## src/rtl/rd_bus_arbiter_if.sv

```systemverilog
// ---------------------------------------------------------------------------
// rd_bus_arbiter_if: shared tiny AXI read-master bus between arbiter and bus IF
// Revision 1.0
// ---------------------------------------------------------------------------
`default_nettype none

interface rd_bus_arbiter_if #(
  parameter int AWIDTH = 32,
  parameter int LWIDTH = 128
);
  logic              m_start_rq;
  logic [AWIDTH-1:0] m_rin_addr;
  logic              m_rqfull;
  logic [LWIDTH-1:0] m_rdat_data;
  logic              m_rdat_valid;
  logic              m_finish_mrd;

  modport master (
    output m_start_rq, m_rin_addr,
    input  m_rqfull, m_rdat_data, m_rdat_valid, m_finish_mrd
  );

  modport slave (
    input  m_start_rq, m_rin_addr,
    output m_rqfull, m_rdat_data, m_rdat_valid, m_finish_mrd
  );
endinterface

`default_nettype wire

```

## src/rtl/rd_bus_arbiter.sv

```systemverilog
// ---------------------------------------------------------------------------
// rd_bus_arbiter: round-robin IC/DC refill arbiter onto one read bus master.
// Optional watchdog enabled by defining RD_ARB_TIMEOUT_EN. Revision 1.0
// ---------------------------------------------------------------------------
`default_nettype none

module rd_bus_arbiter #(
  parameter int AWIDTH = 32,
  parameter int LWIDTH = 128,
  parameter int TOCYC  = 1023
) (
  input  logic              clk,
  input  logic              rst_n,
  input  logic              dc_start_rq,
  input  logic [AWIDTH-1:0] dc_rin_addr,
  output logic [LWIDTH-1:0] dc_rdat_data,
  output logic              dc_rdat_valid,
  output logic              dc_finish_mrd,
  input  logic              ic_start_rq,
  input  logic [AWIDTH-1:0] ic_rin_addr,
  output logic [LWIDTH-1:0] ic_rdat_data,
  output logic              ic_rdat_valid,
  output logic              ic_finish_mrd,
  rd_bus_arbiter_if.master  bus,
  output logic              arb_err
);

  typedef enum logic [1:0] {
    ST_IDLE  = 2'b00,
    ST_ISSUE = 2'b01,
    ST_WAIT  = 2'b10
  } state_e;

  state_e            state_q, state_d;
  logic              grant_dc_q, grant_dc_d;   // 1: DC owns the bus, 0: IC
  logic              last_dc_q, last_dc_d;     // 1: last completed grant was DC
  logic              start_q, start_d;
  logic [AWIDTH-1:0] addr_q, addr_d;
  logic              err_q, err_d;
  logic              dc_pend_q, dc_pend_d;
  logic              ic_pend_q, ic_pend_d;
  logic [AWIDTH-1:0] dc_addr_q, dc_addr_d;
  logic [AWIDTH-1:0] ic_addr_q, ic_addr_d;

  logic              sel_dc;
  logic              dc_clr, ic_clr;
  logic              dc_acc, ic_acc;
  logic              fwd;
  logic              to_fire;
  logic              err_set;

`ifdef RD_ARB_TIMEOUT_EN
  localparam logic [9:0] TO_LIM = TOCYC[9:0];
  logic [9:0] cnt_q, cnt_d;
`else
  logic tocyc_unused;
  assign tocyc_unused = (TOCYC != 0);
`endif

  always_comb begin
    state_d    = state_q;
    grant_dc_d = grant_dc_q;
    last_dc_d  = last_dc_q;
    start_d    = start_q;
    addr_d     = addr_q;
    sel_dc     = 1'b0;
    dc_clr     = 1'b0;
    ic_clr     = 1'b0;
    fwd        = 1'b0;
    to_fire    = 1'b0;
    err_set    = 1'b0;
`ifdef RD_ARB_TIMEOUT_EN
    cnt_d      = cnt_q;
`endif

    case (state_q)
      ST_IDLE: begin
        if (dc_pend_q || ic_pend_q) begin
          sel_dc     = dc_pend_q && (!ic_pend_q || !last_dc_q);
          addr_d     = sel_dc ? dc_addr_q : ic_addr_q;
          dc_clr     = sel_dc;
          ic_clr     = !sel_dc;
          grant_dc_d = sel_dc;
          start_d    = 1'b1;
          state_d    = ST_ISSUE;
`ifdef RD_ARB_TIMEOUT_EN
          cnt_d      = '0;
`endif
        end
      end
      ST_ISSUE: begin
        if (!bus.m_rqfull) begin
          start_d = 1'b0;
          state_d = ST_WAIT;
        end
      end
      ST_WAIT: begin
        fwd = 1'b1;
        if (bus.m_finish_mrd) begin
          last_dc_d = grant_dc_q;
          state_d   = ST_IDLE;
        end
      end
      default: begin
        start_d = 1'b0;
        state_d = ST_IDLE;
        err_set = 1'b1;
      end
    endcase

`ifdef RD_ARB_TIMEOUT_EN
    if (state_q == ST_ISSUE || state_q == ST_WAIT) begin
      cnt_d = cnt_q + 10'd1;
      // A genuine finish in the same cycle wins over the watchdog.
      if (cnt_q == TO_LIM && !(fwd && bus.m_finish_mrd)) begin
        to_fire   = 1'b1;
        err_set   = 1'b1;
        last_dc_d = grant_dc_q;
        start_d   = 1'b0;
        state_d   = ST_IDLE;
      end
    end
`endif

    if (!fwd && (bus.m_rdat_valid || bus.m_finish_mrd))
      err_set = 1'b1;

    // A pulse is only refused if it would overwrite a live request.
    dc_acc    = dc_start_rq && !((dc_pend_q && !dc_clr) ||
                                 (state_q != ST_IDLE && grant_dc_q));
    ic_acc    = ic_start_rq && !((ic_pend_q && !ic_clr) ||
                                 (state_q != ST_IDLE && !grant_dc_q));
    dc_pend_d = dc_acc || (dc_pend_q && !dc_clr);
    ic_pend_d = ic_acc || (ic_pend_q && !ic_clr);
    dc_addr_d = dc_acc ? dc_rin_addr : dc_addr_q;
    ic_addr_d = ic_acc ? ic_rin_addr : ic_addr_q;
    if ((dc_start_rq && !dc_acc) || (ic_start_rq && !ic_acc))
      err_set = 1'b1;

    err_d = err_q || err_set;
  end

  always_ff @(posedge clk or negedge rst_n) begin
    if (!rst_n) begin
      state_q    <= ST_IDLE;
      grant_dc_q <= 1'b0;
      last_dc_q  <= 1'b0;
      start_q    <= 1'b0;
      addr_q     <= '0;
      err_q      <= 1'b0;
      dc_pend_q  <= 1'b0;
      ic_pend_q  <= 1'b0;
      dc_addr_q  <= '0;
      ic_addr_q  <= '0;
`ifdef RD_ARB_TIMEOUT_EN
      cnt_q      <= '0;
`endif
    end else begin
      state_q    <= state_d;
      grant_dc_q <= grant_dc_d;
      last_dc_q  <= last_dc_d;
      start_q    <= start_d;
      addr_q     <= addr_d;
      err_q      <= err_d;
      dc_pend_q  <= dc_pend_d;
      ic_pend_q  <= ic_pend_d;
      dc_addr_q  <= dc_addr_d;
      ic_addr_q  <= ic_addr_d;
`ifdef RD_ARB_TIMEOUT_EN
      cnt_q      <= cnt_d;
`endif
    end
  end

  assign bus.m_start_rq = start_q;
  assign bus.m_rin_addr = addr_q;
  assign arb_err        = err_q;

  assign dc_rdat_data  = fwd ? bus.m_rdat_data : '0;
  assign ic_rdat_data  = fwd ? bus.m_rdat_data : '0;
  assign dc_rdat_valid = fwd && grant_dc_q && bus.m_rdat_valid;
  assign ic_rdat_valid = fwd && !grant_dc_q && bus.m_rdat_valid;
  assign dc_finish_mrd = grant_dc_q && ((fwd && bus.m_finish_mrd) || to_fire);
  assign ic_finish_mrd = !grant_dc_q && ((fwd && bus.m_finish_mrd) || to_fire);

endmodule

`default_nettype wire

```

## src/flat_wrapper.sv

```systemverilog
// flat-port wrapper written by rule: the top's interface ports become plain ports
module rd_bus_arbiter_flat 
#(
  parameter int AWIDTH = 32,
  parameter int LWIDTH = 128,
  parameter int TOCYC  = 1023
)
  (clk, rst_n, dc_start_rq, dc_rin_addr, dc_rdat_data, dc_rdat_valid, dc_finish_mrd, ic_start_rq, ic_rin_addr, ic_rdat_data, ic_rdat_valid, ic_finish_mrd, arb_err, bus_m_start_rq, bus_m_rin_addr, bus_m_rqfull, bus_m_rdat_data, bus_m_rdat_valid, bus_m_finish_mrd);
  rd_bus_arbiter_if #(.AWIDTH(AWIDTH), .LWIDTH(LWIDTH)) bus_i ();
  input  logic clk;
  input  logic rst_n;
  input  logic dc_start_rq;
  input  logic [AWIDTH-1:0] dc_rin_addr;
  output logic [LWIDTH-1:0] dc_rdat_data;
  output logic dc_rdat_valid;
  output logic dc_finish_mrd;
  input  logic ic_start_rq;
  input  logic [AWIDTH-1:0] ic_rin_addr;
  output logic [LWIDTH-1:0] ic_rdat_data;
  output logic ic_rdat_valid;
  output logic ic_finish_mrd;
  output logic arb_err;
  output wire logic [$bits(bus_i.m_start_rq)-1:0] bus_m_start_rq;
  output wire logic [$bits(bus_i.m_rin_addr)-1:0] bus_m_rin_addr;
  input wire logic [$bits(bus_i.m_rqfull)-1:0] bus_m_rqfull;
  input wire logic [$bits(bus_i.m_rdat_data)-1:0] bus_m_rdat_data;
  input wire logic [$bits(bus_i.m_rdat_valid)-1:0] bus_m_rdat_valid;
  input wire logic [$bits(bus_i.m_finish_mrd)-1:0] bus_m_finish_mrd;
  assign bus_m_start_rq = bus_i.m_start_rq;
  assign bus_m_rin_addr = bus_i.m_rin_addr;
  assign bus_i.m_rqfull = bus_m_rqfull;
  assign bus_i.m_rdat_data = bus_m_rdat_data;
  assign bus_i.m_rdat_valid = bus_m_rdat_valid;
  assign bus_i.m_finish_mrd = bus_m_finish_mrd;
  rd_bus_arbiter #(.AWIDTH(AWIDTH), .LWIDTH(LWIDTH), .TOCYC(TOCYC)) u_core (.clk(clk), .rst_n(rst_n), .dc_start_rq(dc_start_rq), .dc_rin_addr(dc_rin_addr), .dc_rdat_data(dc_rdat_data), .dc_rdat_valid(dc_rdat_valid), .dc_finish_mrd(dc_finish_mrd), .ic_start_rq(ic_start_rq), .ic_rin_addr(ic_rin_addr), .ic_rdat_data(ic_rdat_data), .ic_rdat_valid(ic_rdat_valid), .ic_finish_mrd(ic_finish_mrd), .bus(bus_i), .arb_err(arb_err));
endmodule
```

## config.mk

```make
export PLATFORM = asap7
export DESIGN_NAME = rd_bus_arbiter_flat
export DESIGN_NICKNAME = d
export VERILOG_FILES = /design/src/rtl/rd_bus_arbiter_if.sv /design/src/rtl/rd_bus_arbiter.sv /design/src/flat_wrapper.sv
export SDC_FILE = /design/constraint.sdc
export NUM_CORES = 1
export LEC_CHECK = 0
export ABC_AREA = 1
export BUFFER_PORTS_ARGS = -buffer_cell BUFx4_ASAP7_75t_R
export CORE_ASPECT_RATIO = 2
export CORE_MARGIN = 1.5
export CORE_UTILIZATION = 40
export CORNER = BC
export CTS_CLUSTER_DIAMETER = 25
export DETAILED_ROUTE_END_ITERATION = 12
export GPL_ROUTABILITY_DRIVEN = 0
export GPL_TIMING_DRIVEN = 0
export HOLD_SLACK_MARGIN = 5.0
export PLACE_DENSITY = 0.79
export SYNTH_ARGS = -nofsm -noshare
export SYNTH_HDL_FRONTEND = slang
export SYNTH_SLANG_ARGS = --single-unit
```

## constraint.sdc

```tcl
# times in ps, capacitances in fF
create_clock -name clk -period 200 [get_ports clk]
set_input_delay 10 -clock clk [delete_from_list [all_inputs] [get_ports clk]]
set_output_delay 10 -clock clk [all_outputs]
set_load 0.5 [all_outputs]
```

## asap7_excerpts/config.mk

```make
# Some lines of asap7/config.mk
# A value set with ?= is a default, which the design's own settings replace.
export DONT_USE_CELLS          = *x1p*_ASAP7* *xp*_ASAP7*
export DONT_USE_CELLS          += SDF* ICG*
export IO_PLACER_H             ?= M4
export IO_PLACER_V             ?= M5
export PLACE_DENSITY ?= 0.60
export MIN_ROUTING_LAYER       ?= M2
export MIN_CLK_ROUTING_LAYER   ?= M4
export MAX_ROUTING_LAYER       ?= M7
```

## asap7_excerpts/tech.lef

```lef
# Some lines of asap7/lef/asap7_tech_1x_201209.lef
LAYER M2
  TYPE ROUTING ;
  DIRECTION HORIZONTAL ;
  WIDTH 0.018 ;
  PITCH 0.045 0.036 ;
END M2
LAYER M3
  TYPE ROUTING ;
  DIRECTION VERTICAL ;
  PITCH 0.036 ;
  WIDTH 0.018 ;
END M3
LAYER M4
  TYPE ROUTING ;
  DIRECTION HORIZONTAL ;
  PITCH 0.048 ;
  WIDTH 0.024 ;
END M4
LAYER M5
  TYPE ROUTING ;
  DIRECTION VERTICAL ;
  PITCH 0.048 ;
  WIDTH 0.024 ;
END M5
LAYER M6
  TYPE ROUTING ;
  DIRECTION HORIZONTAL ;
  PITCH 0.064 ;
  WIDTH 0.032 ;
END M6
LAYER M7
  TYPE ROUTING ;
  DIRECTION VERTICAL ;
  PITCH 0.064 ;
  WIDTH 0.032 ;
  TYPE ROUTING ;
  DIRECTION VERTICAL ;
END M7
# Some lines of asap7/lef/asap7sc7p5t_28_R_1x_220121a.lef
SITE asap7sc7p5t
  CLASS CORE ;
  SIZE 0.054 BY 0.270 ;
END asap7sc7p5t
```

## asap7_excerpts/setRC.tcl

```tcl
# Some lines of asap7/setRC.tcl
# Resistance in kohm and capacitance in fF, per um of wire. Final timing uses extracted values instead.
set_layer_rc -layer M2 -resistance 4.62311E-02 -capacitance 1.84542E-01
set_layer_rc -layer M3 -resistance 3.63251E-02 -capacitance 1.53955E-01
set_layer_rc -layer M4 -resistance 2.03083E-02 -capacitance 1.89434E-01
set_layer_rc -layer M5 -resistance 1.93005E-02 -capacitance 1.71593E-01
set_layer_rc -layer M6 -resistance 1.18619E-02 -capacitance 1.76146E-01
set_layer_rc -layer M7 -resistance 1.25311E-02 -capacitance 1.47030E-01
set_wire_rc -signal -resistance 3.23151E-02 -capacitance 1.73323E-01
set_wire_rc -clock -resistance 5.13971E-02 -capacitance 1.44549E-01
```

## asap7_excerpts/cells.lib

```liberty
/* Excerpt of the cell library that the flow read, with its values unchanged. Cells: for some kinds
   of gate, the type with the most total area after synthesis of run 1. It also covers part of the
   worst setup path after layout of run 1. Some of that path's arcs have their delay table, with
   only the index points near the path's slews and loads. All files have the units and conditions of
   the first. Other cells, attributes and tables are omitted. */
/* asap7/lib/NLDM/asap7sc7p5t_INVBUF_RVT_FF_nldm_220122.lib.gz */
library (asap7sc7p5t_INVBUF_RVT_FF_nldm_211120) {
  delay_model : table_lookup;
  capacitive_load_unit (1,ff);
  leakage_power_unit : "1pW";
  time_unit : "1ps";
  voltage_unit : "1V";
  nom_temperature : 0;
  nom_voltage : 0.77;
  operating_conditions (PVT_0P77V_0C) {
    process : 1;
    temperature : 0;
    voltage : 0.77;
  }
  lu_table_template (delay_template_7x7_x1) {
    variable_1 : input_net_transition;
    variable_2 : total_output_net_capacitance;
  }
  cell (BUFx2_ASAP7_75t_R) {
    area : 0.0729;
    leakage_power () {
      value : 86.9786;
    }
    pin (Y) {
      direction : output;
      function : "A";
      timing () {
        related_pin : "A";
        timing_sense : positive_unate;
        timing_type : combinational;
        cell_rise (delay_template_7x7_x1) {
          index_1 ("10, 20, 40");
          index_2 ("1.44, 2.88");
          values ( \
            "14.375, 16.6819", \
            "17.1077, 19.4002", \
            "20.8177, 23.184" \
          );
        }
      }
    }
    pin (A) {
      direction : input;
      capacitance : 0.577042;
    }
  }
  cell (BUFx4_ASAP7_75t_R) {
    area : 0.10206;
    pin (Y) {
      direction : output;
      function : "A";
      timing () {
        related_pin : "A";
        timing_sense : positive_unate;
        timing_type : combinational;
        cell_rise (delay_template_7x7_x1) {
          index_1 ("5, 10");
          index_2 ("2.88, 5.76");
          values ( \
            "17.9418, 20.6091", \
            "19.4929, 22.2241" \
          );
        }
      }
    }
    pin (A) {
      direction : input;
      capacitance : 0.581966;
    }
  }
  cell (BUFx6f_ASAP7_75t_R) {
    area : 0.1458;
    pin (Y) {
      direction : output;
      function : "A";
      timing () {
        related_pin : "A";
        timing_sense : positive_unate;
        timing_type : combinational;
        cell_rise (delay_template_7x7_x1) {
          index_1 ("10, 20, 40, 80");
          index_2 ("5.76, 11.52, 23.04");
          values ( \
            "14.4453, 17.3573, 22.7503", \
            "17.0001, 19.9247, 25.3504", \
            "20.5212, 23.5191, 28.9429", \
            "25.1298, 28.2278, 33.6601" \
          );
        }
      }
    }
    pin (A) {
      direction : input;
      capacitance : 1.33316;
    }
  }
  cell (INVx2_ASAP7_75t_R) {
    area : 0.05832;
    pin (Y) {
      direction : output;
      function : "!A";
      timing () {
        related_pin : "A";
        timing_sense : negative_unate;
        timing_type : combinational;
        cell_rise (delay_template_7x7_x1) {
          index_1 ("20, 40");
          index_2 ("2.88, 5.76, 11.52, 23.04");
          values ( \
            "11.2629, 15.8389, 23.4689, 38.5453", \
            "14.9511, 21.1601, 30.3434, 45.7047" \
          );
        }
      }
    }
    pin (A) {
      direction : input;
      capacitance : 1.32045;
    }
  }
}
/* asap7/lib/NLDM/asap7sc7p5t_OA_RVT_FF_nldm_211120.lib.gz */
library (asap7sc7p5t_OA_RVT_FF_nldm_211120) {
  cell (OAI21x1_ASAP7_75t_R) {
    area : 0.11664;
    leakage_power () {
      value : 91.5746;
    }
    pin (Y) {
      direction : output;
      function : "(!A1 * !A2) + (!B)";
    }
    pin (A1) {
      direction : input;
      capacitance : 1.23921;
    }
    pin (A2) {
      direction : input;
      capacitance : 1.07892;
    }
    pin (B) {
      direction : input;
      capacitance : 1.37889;
    }
  }
}
/* asap7/lib/NLDM/asap7sc7p5t_SIMPLE_RVT_FF_nldm_211120.lib.gz */
library (asap7sc7p5t_SIMPLE_RVT_FF_nldm_250407) {
  lu_table_template (delay_template_7x7) {
    variable_1 : input_net_transition;
    variable_2 : total_output_net_capacitance;
  }
  cell (AND3x1_ASAP7_75t_R) {
    area : 0.08748;
    cell_leakage_power : 64.4823;
    leakage_power () {
      value : 64.4823;
    }
    pin (Y) {
      direction : output;
      function : "(A * B * C)";
      timing () {
        related_pin : "C";
        timing_sense : positive_unate;
        timing_type : combinational;
        cell_rise (delay_template_7x7) {
          index_1 ("10, 20, 40");
          index_2 ("1.44, 2.88");
          values ( \
            "20.4043, 24.8589", \
            "21.6116, 26.0782", \
            "23.4116, 27.9541" \
          );
        }
      }
    }
    pin (A) {
      direction : input;
      capacitance : 0.653322;
    }
    pin (B) {
      direction : input;
      capacitance : 0.612447;
    }
    pin (C) {
      direction : input;
      capacitance : 0.645417;
    }
  }
}
/* asap7/lib/NLDM/asap7sc7p5t_SEQ_RVT_FF_nldm_220123.lib */
library (asap7sc7p5t_SEQ_RVT_FF_nldm_220123) {
  lu_table_template (delay_template_7x7) {
    variable_1 : input_net_transition;
    variable_2 : total_output_net_capacitance;
  }
  cell (DFFASRHQNx1_ASAP7_75t_R) {
    area : 0.37908;
    leakage_power () {
      value : 190.671;
    }
    pin (QN) {
      direction : output;
      function : "IQN";
      timing () {
        related_pin : "CLK";
        timing_sense : non_unate;
        timing_type : rising_edge;
        cell_fall (delay_template_7x7) {
          index_1 ("10, 20");
          index_2 ("1.44, 2.88, 5.76");
          values ( \
            "41.9779, 48.2945, 57.9249", \
            "44.7739, 51.0991, 60.73" \
          );
        }
      }
    }
    pin (CLK) {
      direction : input;
      capacitance : 0.503152;
    }
    pin (D) {
      direction : input;
      capacitance : 0.623429;
    }
    pin (RESETN) {
      direction : input;
      capacitance : 0.802909;
    }
    pin (SETN) {
      direction : input;
      capacitance : 1.16446;
    }
    ff (IQN,IQNN) {
      clear : "!SETN";
      clocked_on : "CLK";
      next_state : "!D";
      preset : "!RESETN";
    }
  }
}
```

Cells and area after synthesis of run 1, for the excerpt's cell types
cells by type
  library cell      count  area (sq um)
  DFFASRHQNx1       104    39.424
  BUFx2             166    12.101
  AND3x1            131    11.460
  OAI21x1           71     8.281
  BUFx6f            1      0.146
  INVx2             1      0.058
  other types (17)  384    34.219
  all cells         858    105.690

Cell delays on the worst setup path of the routed design of run 1
Extracted parasitics: loads include the wires, and delays are computed at the effective capacitance, not at the whole load.

launch
  kind = reg2out
  clock arrival at the launching flip-flop = 42.3 ps

arcs
  library cell  timing arc  edges       wire delay to the input (ps)  input slew (ps)  fanout  load (fF)  cell delay (ps)
  DFFASRHQNx1   CLK->QN     rise->fall  0.0                           13.8             2       2.31       46.7
  INVx2         A->Y        fall->rise  0.3                           24.4             4       5.94       17.0
  BUFx6f        A->Y        rise->rise  0.8                           23.2             5       9.74       19.2
  BUFx6f        A->Y        rise->rise  0.8                           14.4             10      10.21      17.3
  AND3x1        C->Y        rise->rise  1.2                           15.0             2       2.33       23.6
  BUFx2         A->Y        rise->rise  0.4                           18.9             1       0.66       15.6
  BUFx4         A->Y        rise->rise  0.0                           5.7              1       1.51       16.9

end of the path
  arrival = 202.2 ps
  data required time = 190.0 ps
  setup slack = -12.2 ps

==> impl_metrics.csv, run 1 <==
group,metric,value,unit
sta,fin_crit_sh,106,%
worst_setup_path,cp_top_family,"buffers and inverters",
worst_setup_path,crit_buf_inv,5,
floorplanning,die_h,26.0,um
sta,skew,3.17,ps
cts,cts_buffer_depth,2,
sta,grt_setup_unrepaired,"yes",
sta,setup_viol,144,
placed_design,hpwl,4080,um
sta,timing.fmax,4.71,GHz
cts,htree_levels,3,
cts,cts.sink_count,104,
worst_setup_path,path_class,"register to output port",
drt,routed_wl,5370,um
worst_setup_path,end_kind,"output port",
worst_setup_path,start_kind,"register",
drt,drt_iter0_drc,130,
power,p_per_area,40000,mW/mm2
min_path,hp-class,"input port to register",
drt,dr_wl_m3,2580,um
yosys,netlist_area,106,um2
cts,clk_latency,44,ps
yosys,synth-seq-cells,104,
sta,whs,6.63,ps
yosys,synth_area_leader_cell,"DFFASRHQNx1",
drt,viasPerCell,6.47,
sta,worstMarginPinSlew,105,ps
floorplanning,start_util,40.7,%
sta,hold_viol_final,0,
drt,wl_m2,1530,um
worst_setup_path,crit_top_cell,"BUFx6f",
sta,fin_crit,212,ps
drt,drc,0,
final_layout,drive_gt1_share,59.0,%
yosys,synth_top_area_share,37.3,%
drt,wl_per_cell,2.94,um
sta,finalMaxSlewViolations,0,
placed_design,place_area,165,um2
floorplanning,dieArea,377,um2
worst_setup_path,cp_max_fo,10,
placed_design,io_buffer_count,492,
final_layout,fin_util,76.4,%
yosys,avgSynthCellArea,0.123,um2
final_layout,final_area,198,um2
final_layout,fin_nets,1854,
worst_setup_path,worstPathArrival,202,ps
cts,path_clk_slew,16,ps
global_routing,grt_max_degree,105,
status,outcome,"complete, but fails checks",
final_layout,antenna_cells,0,
global_routing,track_usage,15.8,%
sta,slew_headroom,67.2,%
final_layout,final_cells,1828,
final_layout,synthToLayoutAreaGrowth,87.7,%
power,p_leak,121,nW
yosys,synth_seq_area_share,37.3,%
yosys,ys_warn_count,1,
cts,cts_tree,"done",
floorplanning,rows,84,
global_routing,grt_pass1_vias,10676,
sta,setup_ws,-12.2,ps
worst_setup_path,slowest_stage,"DFFASRHQNx1",
cts,numCtsBuffers,9,
placed_design,dp_cells,1621,
drt,num_vias,11827,
status,violations,"setup timing",
global_routing,grt_first_pass_wirelength,7020,um
cts,root_buffer,"BUFx8",
drt,wl_m4,1010,um
power,ir_drop,16.2,mV
drt,antenna_left,0,
floorplanning,pin_count,493,
floorplanning,core,260,um2
yosys,synthCells,858,
worst_setup_path,crit_chain,"INVx2, BUFx6f, BUFx6f, AND3x1, BUFx2, BUFx4",
yosys,ys_top_cells_by_area,"DFFASRHQNx1 (37%), BUFx2 (11%), AND3x1 (11%), OAI21x1 (7.8%), NOR2x1 (6.0%)",
floorplanning,dieWidth,14.5,um
worst_setup_path,crit_required,190,ps
yosys,synth_cell_type_count,23,
drt,firstDrtPassIters,4,
global_routing,grt_overflow,0,
worst_setup_path,cpPeakStageDelay,47,ps
flow_run,maxCapViolCount,0,
final timing paths:
| kind | startpoint | end | slack [ps] | cells past startpoint |
|---|---|---|---|---|
| hold reg to reg | u_core.bus.m_rin_addr[14] | u_core.bus.m_rin_addr[14] | 40 | 1 |
| min in group asynchronous | rst_n | u_core.dc_addr_q[0] | 11 | 4 |
| setup / recovery | u_core.state_q[1] | ic_rdat_data[48] | -12 | 6 |
| max in group asynchronous | rst_n | u_core.ic_addr_q[14] | 100 | 5 |
| setup reg to reg | u_core.state_q[0] | u_core.ic_addr_q[24] | -10 | 8 |
| hold / removal | dc_rin_addr[20] | u_core.dc_addr_q[20] | 7 | 5 |
logic make-up (layout without fill, tap and decap cells):
kind of cell | Yosys count | after routing | share of synthesized area [%]
compound gates | 144 | 144 | 16.7
buf+inv | 333 | 1032 | 20.8
flops | 104 | 104 | 37.3
other cells | 1 | 104 | 0.0414
simple gates | 276 | 276 | 25.2
Yosys cell counts:
| cell type | instances |
|---|---|
| NOR2x1 | 72 |
| NAND3x1 | 1 |
| NAND2x1 | 39 |
| BUFx3 | 12 |
| INVx8 | 1 |
| AOI21x1 | 36 |
| BUFx4f | 4 |
| NAND2x2 | 1 |
| INVx1 | 140 |
| DFFASRHQNx1 | 104 |
| BUFx12f | 6 |
| AOI211x1 | 1 |
| BUFx6f | 1 |
| BUFx10 | 1 |
| INVx3 | 1 |
| NOR3x1 | 32 |
| AND3x1 | 131 |
| BUFx2 | 166 |
| OAI22x1 | 32 |
| TIEHIx1 | 1 |
| OAI21x1 | 71 |
| AO21x1 | 4 |
| INVx2 | 1 |
cell usage in the layout, fill, tap and decap left out, types with 44 or more instances in the layout:
| cell type | synthesis | final |
|---|---|---|
| BUFx4 | 0 | 472 |
| BUFx2 | 166 | 269 |
| INVx1 | 140 | 138 |
| DFFASRHQNx1 | 104 | 104 |
| TIEHIx1 | 1 | 104 |
| OAI21x1 | 71 | 71 |
| NOR2x1 | 72 | 70 |
| AND3x4 | 0 | 67 |
| AND3x1 | 131 | 63 |
| BUFx6f | 1 | 58 |
| BUFx3 | 12 | 44 |
layout make-up:
type | instances | area, um2
timing repair buffer | 705 | 69.3
inverter | 143 | 6.49
multi-input combinational | 420 | 54.1
fill | 1088 | 61.3
tie | 104 | 4.55
clock inverter | 3 | 0.262
tap | 168 | 4.90
clock buffer | 13 | 2.23
sequential | 104 | 39.4
buffer | 168 | 17.1
per-stage QoR:
stage               setup slack (ps)  power (W)  setup TNS, ps
floorplan                       16.0    0.00468              0
global placement               -9.24    0.00620           -346
detailed placement             -9.88    0.00624           -448
CTS                            -11.1    0.00732           -797
global route                   -19.0    0.00812          -2004
finish                         -12.2    0.00794           -947
worst min-delay path, stage by stage:
cell and delay, ps:
BUFx2 11, BUFx4 17, BUFx2 13, INVx1 7, OAI21x1 7
registers in the layout (all words and copies together), names as in the netlist:
| register | count |
|---|---|
| u_core.grant_dc_q | 1 |
| u_core.bus.m_start_rq | 1 |
| u_core.arb_err | 1 |
| u_core.ic_addr_q | 32 |
| u_core.state_q | 2 |
| u_core.last_dc_q | 1 |
| u_core.bus.m_rin_addr | 32 |
| u_core.dc_addr_q | 32 |
| u_core.ic_pend_q | 1 |
| u_core.dc_pend_q | 1 |
repair_timing:
item / in CTS / in global routing
setup buffers: 18 / 17
hold buffers: 164 / 2
pin swaps: 16 / 40
resized for setup: 171 / 111
gates cloned: 2 / 9
endpoints found under the setup margin: 292 / 293
hold endpoints to repair: 91 / 42
per-layer routing:
layer  global-route usage [%]  vias to the layer above  part of all wire, %
M1                          -                     4062                    -
M2                       28.2                     6341                   28
M3                       31.5                     1214                   48
M4                       12.4                      210                   19
M5                       5.43                        0                  4.8
M6                          0                        0                    0
M7                          0                        -                    0
power breakdown:
| group | internal [W] | total [W] | switching [W] |
|---|---|---|---|
| combinational | 0.00281 | 0.00576 | 0.00295 |
| sequential | 0.00139 | 0.00160 | 0.000215 |
| clock | 0.000298 | 0.000581 | 0.000283 |
| total | 0.00450 | 0.00794 | 0.00345 |
Note: power is estimated with default switching activity, not from simulation.
==> run 2: changes to the inputs <==
SKIP_CTS_REPAIR_TIMING = 1   (was default)
==> run 2 against run 1 <==
The run ends with hold timing, setup timing unresolved. First-iteration DRC count is 58% higher. Sequential cell count is the same. Global-route usage down 1.4 points. Critical path depth did not move. Highest routed layer unchanged.
==> impl_metrics.csv, run 2 (same netlist as run 1, synthesis figures left out) <==
group,metric,value,unit
floorplanning,core,260,um2
sta,timing.fmax,4.42,GHz
drt,drt_iter0_drc,205,
worst_setup_path,rrSetupSlack,-19,ps
sta,fin_crit_sh,113,%
cts,cts.sink_count,104,
worst_setup_path,crit_required,190,ps
cts,cts_buffer_depth,2,
drt,antenna_left,0,
worst_setup_path,cp_max_fo,10,
sta,grt_setup_unrepaired,"yes",
placed_design,hpwl,4080,um
sta,skew,3.35,ps
status,outcome,"complete, but fails checks",
drt,firstDrtPassIters,4,
placed_design,place_ws,-9.88,ps
global_routing,grt_overflow,0,
global_routing,grt_max_degree,105,
drt,viasPerCell,6.55,
worst_setup_path,end_kind,"output port",
flow_run,maxCapViolCount,0,
sta,tns,-3628,ps
cts,cts_tree,"done",
final_layout,synthToLayoutAreaGrowth,93.3,%
cts,numCtsBuffers,9,
sta,whs,-5.88,ps
sta,finalMaxSlewViolations,0,
min_path,hp-class,"input port to asynchronous set/reset pin",
power,p_per_area,41100,mW/mm2
status,violations,"hold timing, setup timing",
sta,slew_headroom,5.70,%
floorplanning,dieArea,377,um2
placed_design,io_buffer_count,492,
final_layout,antenna_cells,0,
worst_setup_path,worst-r2r-cell-count,10,
drt,wl_per_cell,3.01,um
global_routing,grt_first_pass_wirelength,6360,um
worst_setup_path,r2r-start,"u_core.state_q[0]",
global_routing,track_usage,14.4,%
sta,fin_crit,226,ps
final_layout,fin_nets,1870,
power,ir_drop,15.8,mV
drt,num_vias,12074,
cts,path_clk_slew,14,ps
floorplanning,die_h,26.0,um
worst_setup_path,path_class,"register to output port",
final_layout,final_cell_mix,"BUFx4 (450), BUFx2 (272), INVx1 (138), DFFASRHQNx1 (104), TIEHIx1 (104)",
worst_setup_path,worstReg2RegEnd,"u_core.ic_addr_q[31]",
floorplanning,pin_count,493,
cts,root_buffer,"BUFx8",
floorplanning,dieWidth,14.5,um
power,p_leak,128,nW
floorplanning,start_util,40.7,%
drt,routed_wl,5540,um
cts,clk_latency,44,ps
sta,setup_viol,311,
drt,drc,0,
sta,worstMarginPinSlew,302,ps
final_layout,drive_gt1_share,61.4,%
global_routing,grt_pass1_vias,9522,
final_layout,final_common_cell,"BUFx4",
worst_setup_path,worstPathArrival,216,ps
sta,hold_viol_final,5,
cts,htree_levels,3,
worst_setup_path,start_kind,"register",
floorplanning,rows,84,
sta,setup_ws,-26.0,ps
[run 2: cell count changes in the layout (fill, tap and decap cells not counted), moves of 2 or more]
cell | previous run | this run
BUFx4 | 472 | 450
NAND2x1 | 38 | 18
NAND2x2 | 2 | 22
NOR3x1 | 18 | 4
NOR3x2 | 14 | 28
BUFx6f | 58 | 71
BUFx3 | 44 | 56
BUFx12f | 17 | 26
AND3x4 | 67 | 64
BUFx2 | 269 | 272
AND3x2 | 1 | 3
BUFx4f | 12 | 14
[run 2: cell type report]
cell class                      count  area, um2
Sequential cell                   104       39.4
Tie cell                          104       4.55
Fill cell                        1008       55.4
Tap cell                          168       4.90
Clock buffer                       13       2.23
Timing Repair Buffer              699       69.8
Buffer                            190       19.8
Clock inverter                      3      0.262
Inverter                          143       6.49
Multi-Input combinational cell    420       56.8
[run 2: layer usage]
metal | wire [um] | track usage (%) | share of wire (%)
M4 | 1060 | 12.5 | 19
M6 | 0 | 0 | 0
M3 | 2690 | 28.3 | 49
M5 | 254 | 4.38 | 4.6
M2 | 1540 | 25.8 | 28
M7 | 0 | 0 | 0
[run 2: how the worst max path moves through the flow]
stage,start,end,slack (ps),cells after the start
floorplan,u_core.state_q[1],u_core.dc_addr_q[24],16,7
detailed placement,u_core.state_q[1],ic_rdat_data[97],-10,6
CTS,u_core.state_q[1],ic_rdat_data[97],-59,6
global placement,u_core.state_q[1],ic_rdat_data[97],-9,6
finish,u_core.state_q[1],ic_rdat_data[70],-26,6
global route,u_core.state_q[1],ic_rdat_data[113],-31,6
[run 2: stage by stage]
step / power [W] / util (%) / hold WS (ps) / instance area (um2) / cells
after global placement: 0.00620 / 63.7 / 28.7 / 165 / 1621
after detailed placement: 0.00624 / 63.7 / 28.9 / 165 / 1621
after CTS: 0.00681 / 64.6 / -20.6 / 168 / 1637
after floorplan: 0.00468 / - / -6.90 / 110 / 961
final: 0.00840 / 78.7 / -5.88 / 204 / 1844
after global routing: 0.00857 / 78.7 / 1.57 / 204 / 1844
[run 2: critical path, stage by stage (launching register included)]
cell and delay (ps):
DFFASRHQNx1 54, INVx2 21, BUFx6f 19, BUFx6f 17, AND3x2 26, BUFx2 15
BUFx4 16
[run 2: where the power goes]
group	leakage (nW)	switching, W	internal, W
Combinational	114	0.00317	0.00303
Sequential	12.2	0.000223	0.00139
Clock	2.14	0.000287	0.000298
Total	128	0.00368	0.00472
==> run 3: changes to the inputs <==
PLACE_DENSITY = 0.74   (was 0.79)
==> run 3 against run 2 <==
Global-route usage is 0.33 points lower. Sequential share of layout area is 1.6 points higher. Cell count is 2.3% lower. Clock power is 3% higher. Sequential cell count stayed put. Maximum frequency is 2.3% lower. Highest routed layer unchanged. The run ends with setup timing unresolved. Die area stayed put. Register-to-register slack better by 12 ps. Power is 14% lower. Clock skew is 0.23 ps lower. Count of clock-buffer cells in the layout stayed put.
==> impl_metrics.csv, run 3 (same netlist as run 1, synthesis figures left out) <==
group,metric,value,unit
flow_run,maxCapViolCount,0,
worst_setup_path,start_kind,"register",
placed_design,io_buffer_count,492,
sta,hold_viol_final,0,
sta,finalMaxSlewViolations,0,
floorplanning,die_h,26.0,um
drt,firstDrtPassIters,4,
drt,num_vias,10990,
cts,path_clk_slew,16,ps
drt,routed_wl,4760,um
worst_setup_path,path_class,"register to output port",
sta,setup_ws,-31.4,ps
floorplanning,start_util,40.7,%
global_routing,grt_overflow,0,
power,ir_drop,18.1,mV
final_layout,final_cell_mix,"BUFx4 (468), BUFx2 (289), INVx1 (139), DFFASRHQNx1 (104), TIEHIx1 (104)",
status,outcome,"complete, but fails checks",
global_routing,grt_first_pass_wirelength,6290,um
cts,htree_levels,3,
cts,root_buffer,"BUFx8",
floorplanning,pin_count,493,
sta,slew_headroom,18.7,%
worst_setup_path,cp_max_fo,10,
final_layout,nFillCells,1336,
sta,grt_setup_unrepaired,"yes",
power,p_leak,113,nW
sta,skew,3.13,ps
drt,drt_iter0_drc,180,
power,power.total,0.00725,W
global_routing,grt_pass1_vias,9385,
drt,antenna_left,0,
status,violations,"setup timing",
drt,wl_per_cell,2.64,um
final_layout,synthToLayoutAreaGrowth,78.1,%
global_routing,grt_max_degree,105,
sta,timing.fmax,4.32,GHz
sta,setup_viol,302,
worst_setup_path,crit_required,190,ps
min_path,whs_path_depth,5,
sta,fin_crit_sh,116,%
floorplanning,dieWidth,14.5,um
cts,cts_tree,"done",
power,p_per_area,38500,mW/mm2
worst_setup_path,worst-r2r-cell-count,5,
worst_setup_path,worstPathArrival,221,ps
floorplanning,dieArea,377,um2
sta,fin_crit,231,ps
min_path,min_to,"u_core.dc_addr_q[1]",
global_routing,track_usage,14.1,%
worst_setup_path,r2r-start,"u_core.state_q[1]",
floorplanning,rows,84,
cts,cts_buffer_depth,2,
drt,viasPerCell,6.10,
min_path,hp-start,"dc_rin_addr[1]",
drt,drc,0,
cts,clk_latency,43,ps
min_path,hp-class,"input port to register",
worst_setup_path,worstReg2RegEnd,"u_core.bus.m_rin_addr[13]",
floorplanning,core,260,um2
cts,cts.sink_count,104,
sta,tns,-4938,ps
final_layout,fin_nets,1827,
final_layout,drive_gt1_share,55.9,%
final_layout,antenna_cells,0,
placed_design,hpwl,3950,um
worst_setup_path,end_kind,"output port",
worst_setup_path,critPathLaunch,"u_core.state_q[1]",
worst_setup_path,rrSetupSlack,-7,ps
sta,worstMarginPinSlew,260,ps
cts,numCtsBuffers,9,
final_layout,final_common_cell,"BUFx4",
-- run 3: cell count changes in the layout (fill, tap and decap cells not counted), sizes merged --
cell	delta
BUF	-43
-- run 3: final cells by class --
type / count / area, um2 / share of cell area, %
timing repair buffer: 657 / 63.6 / 33.8
buffer: 189 / 17.3 / 9.18
tap: 168 / 4.90 / 2.60
tie: 104 / 4.55 / 2.42
clock inverter: 3 / 0.248 / 0.132
clock buffer: 13 / 2.35 / 1.25
multi-input combinational: 420 / 49.5 / 26.3
inverter: 143 / 6.42 / 3.41
sequential: 104 / 39.4 / 20.9
-- run 3: how the worst max path moves through the flow --
stage	to	slack (ps)	depth (start not counted)
2_1_floorplan	u_core.dc_addr_q[24]	16	7
3_3_place_gp	ic_rdat_data[39]	-12	6
3_5_place_dp	ic_rdat_data[39]	-14	6
4_1_cts	ic_rdat_data[39]	-64	6
5_1_grt	ic_rdat_data[32]	-36	6
6_report	ic_rdat_data[47]	-31	6
-- run 3: per-stage QoR --
step / cells / worst slack, ps / hold WS [ps] / utilization, % / cell area (um2)
detailed placement: 1621 / -13.9 / 28.8 / 63.7 / 165
global placement: 1621 / -12.2 / 28.6 / 63.7 / 165
finish: 1801 / -31.4 / 5.48 / 72.5 / 188
global route: 1801 / -36.4 / 5.02 / 72.5 / 188
CTS: 1637 / -64.1 / -20.0 / 64.7 / 168
floorplan: 961 / 16.0 / -6.90 / - / 110
-- run 3: critical path, stage by stage (launching register included) --
cell	delay [ps]
DFFASRHQNx1	57
INVx2	21
BUFx6f	19
BUFx4f	20
AND3x1	24
BUFx2	15
BUFx4	16
-- run 3: power breakdown --
part           leakage [nW]  internal, W  total [W]  switching [W]
Sequential             12.2      0.00139    0.00160       0.000210
Combinational          98.5      0.00240    0.00505        0.00265
Clock                  2.28     0.000320   0.000602       0.000282
-- run 3: routing by layer --
metal / GRT usage (%) / part of all wire, % / routed length [um] / up-vias
M3: 26.7 / 45 / 2140 / 1054
M4: 13.4 / 21 / 996 / 157
M2: 26.4 / 30 / 1440 / 5759
M1: - / - / - / 4020
M7: 0 / 0 / 0 / -
M6: 0 / 0 / 0 / 0
M5: 3.15 / 3.7 / 176 / 0
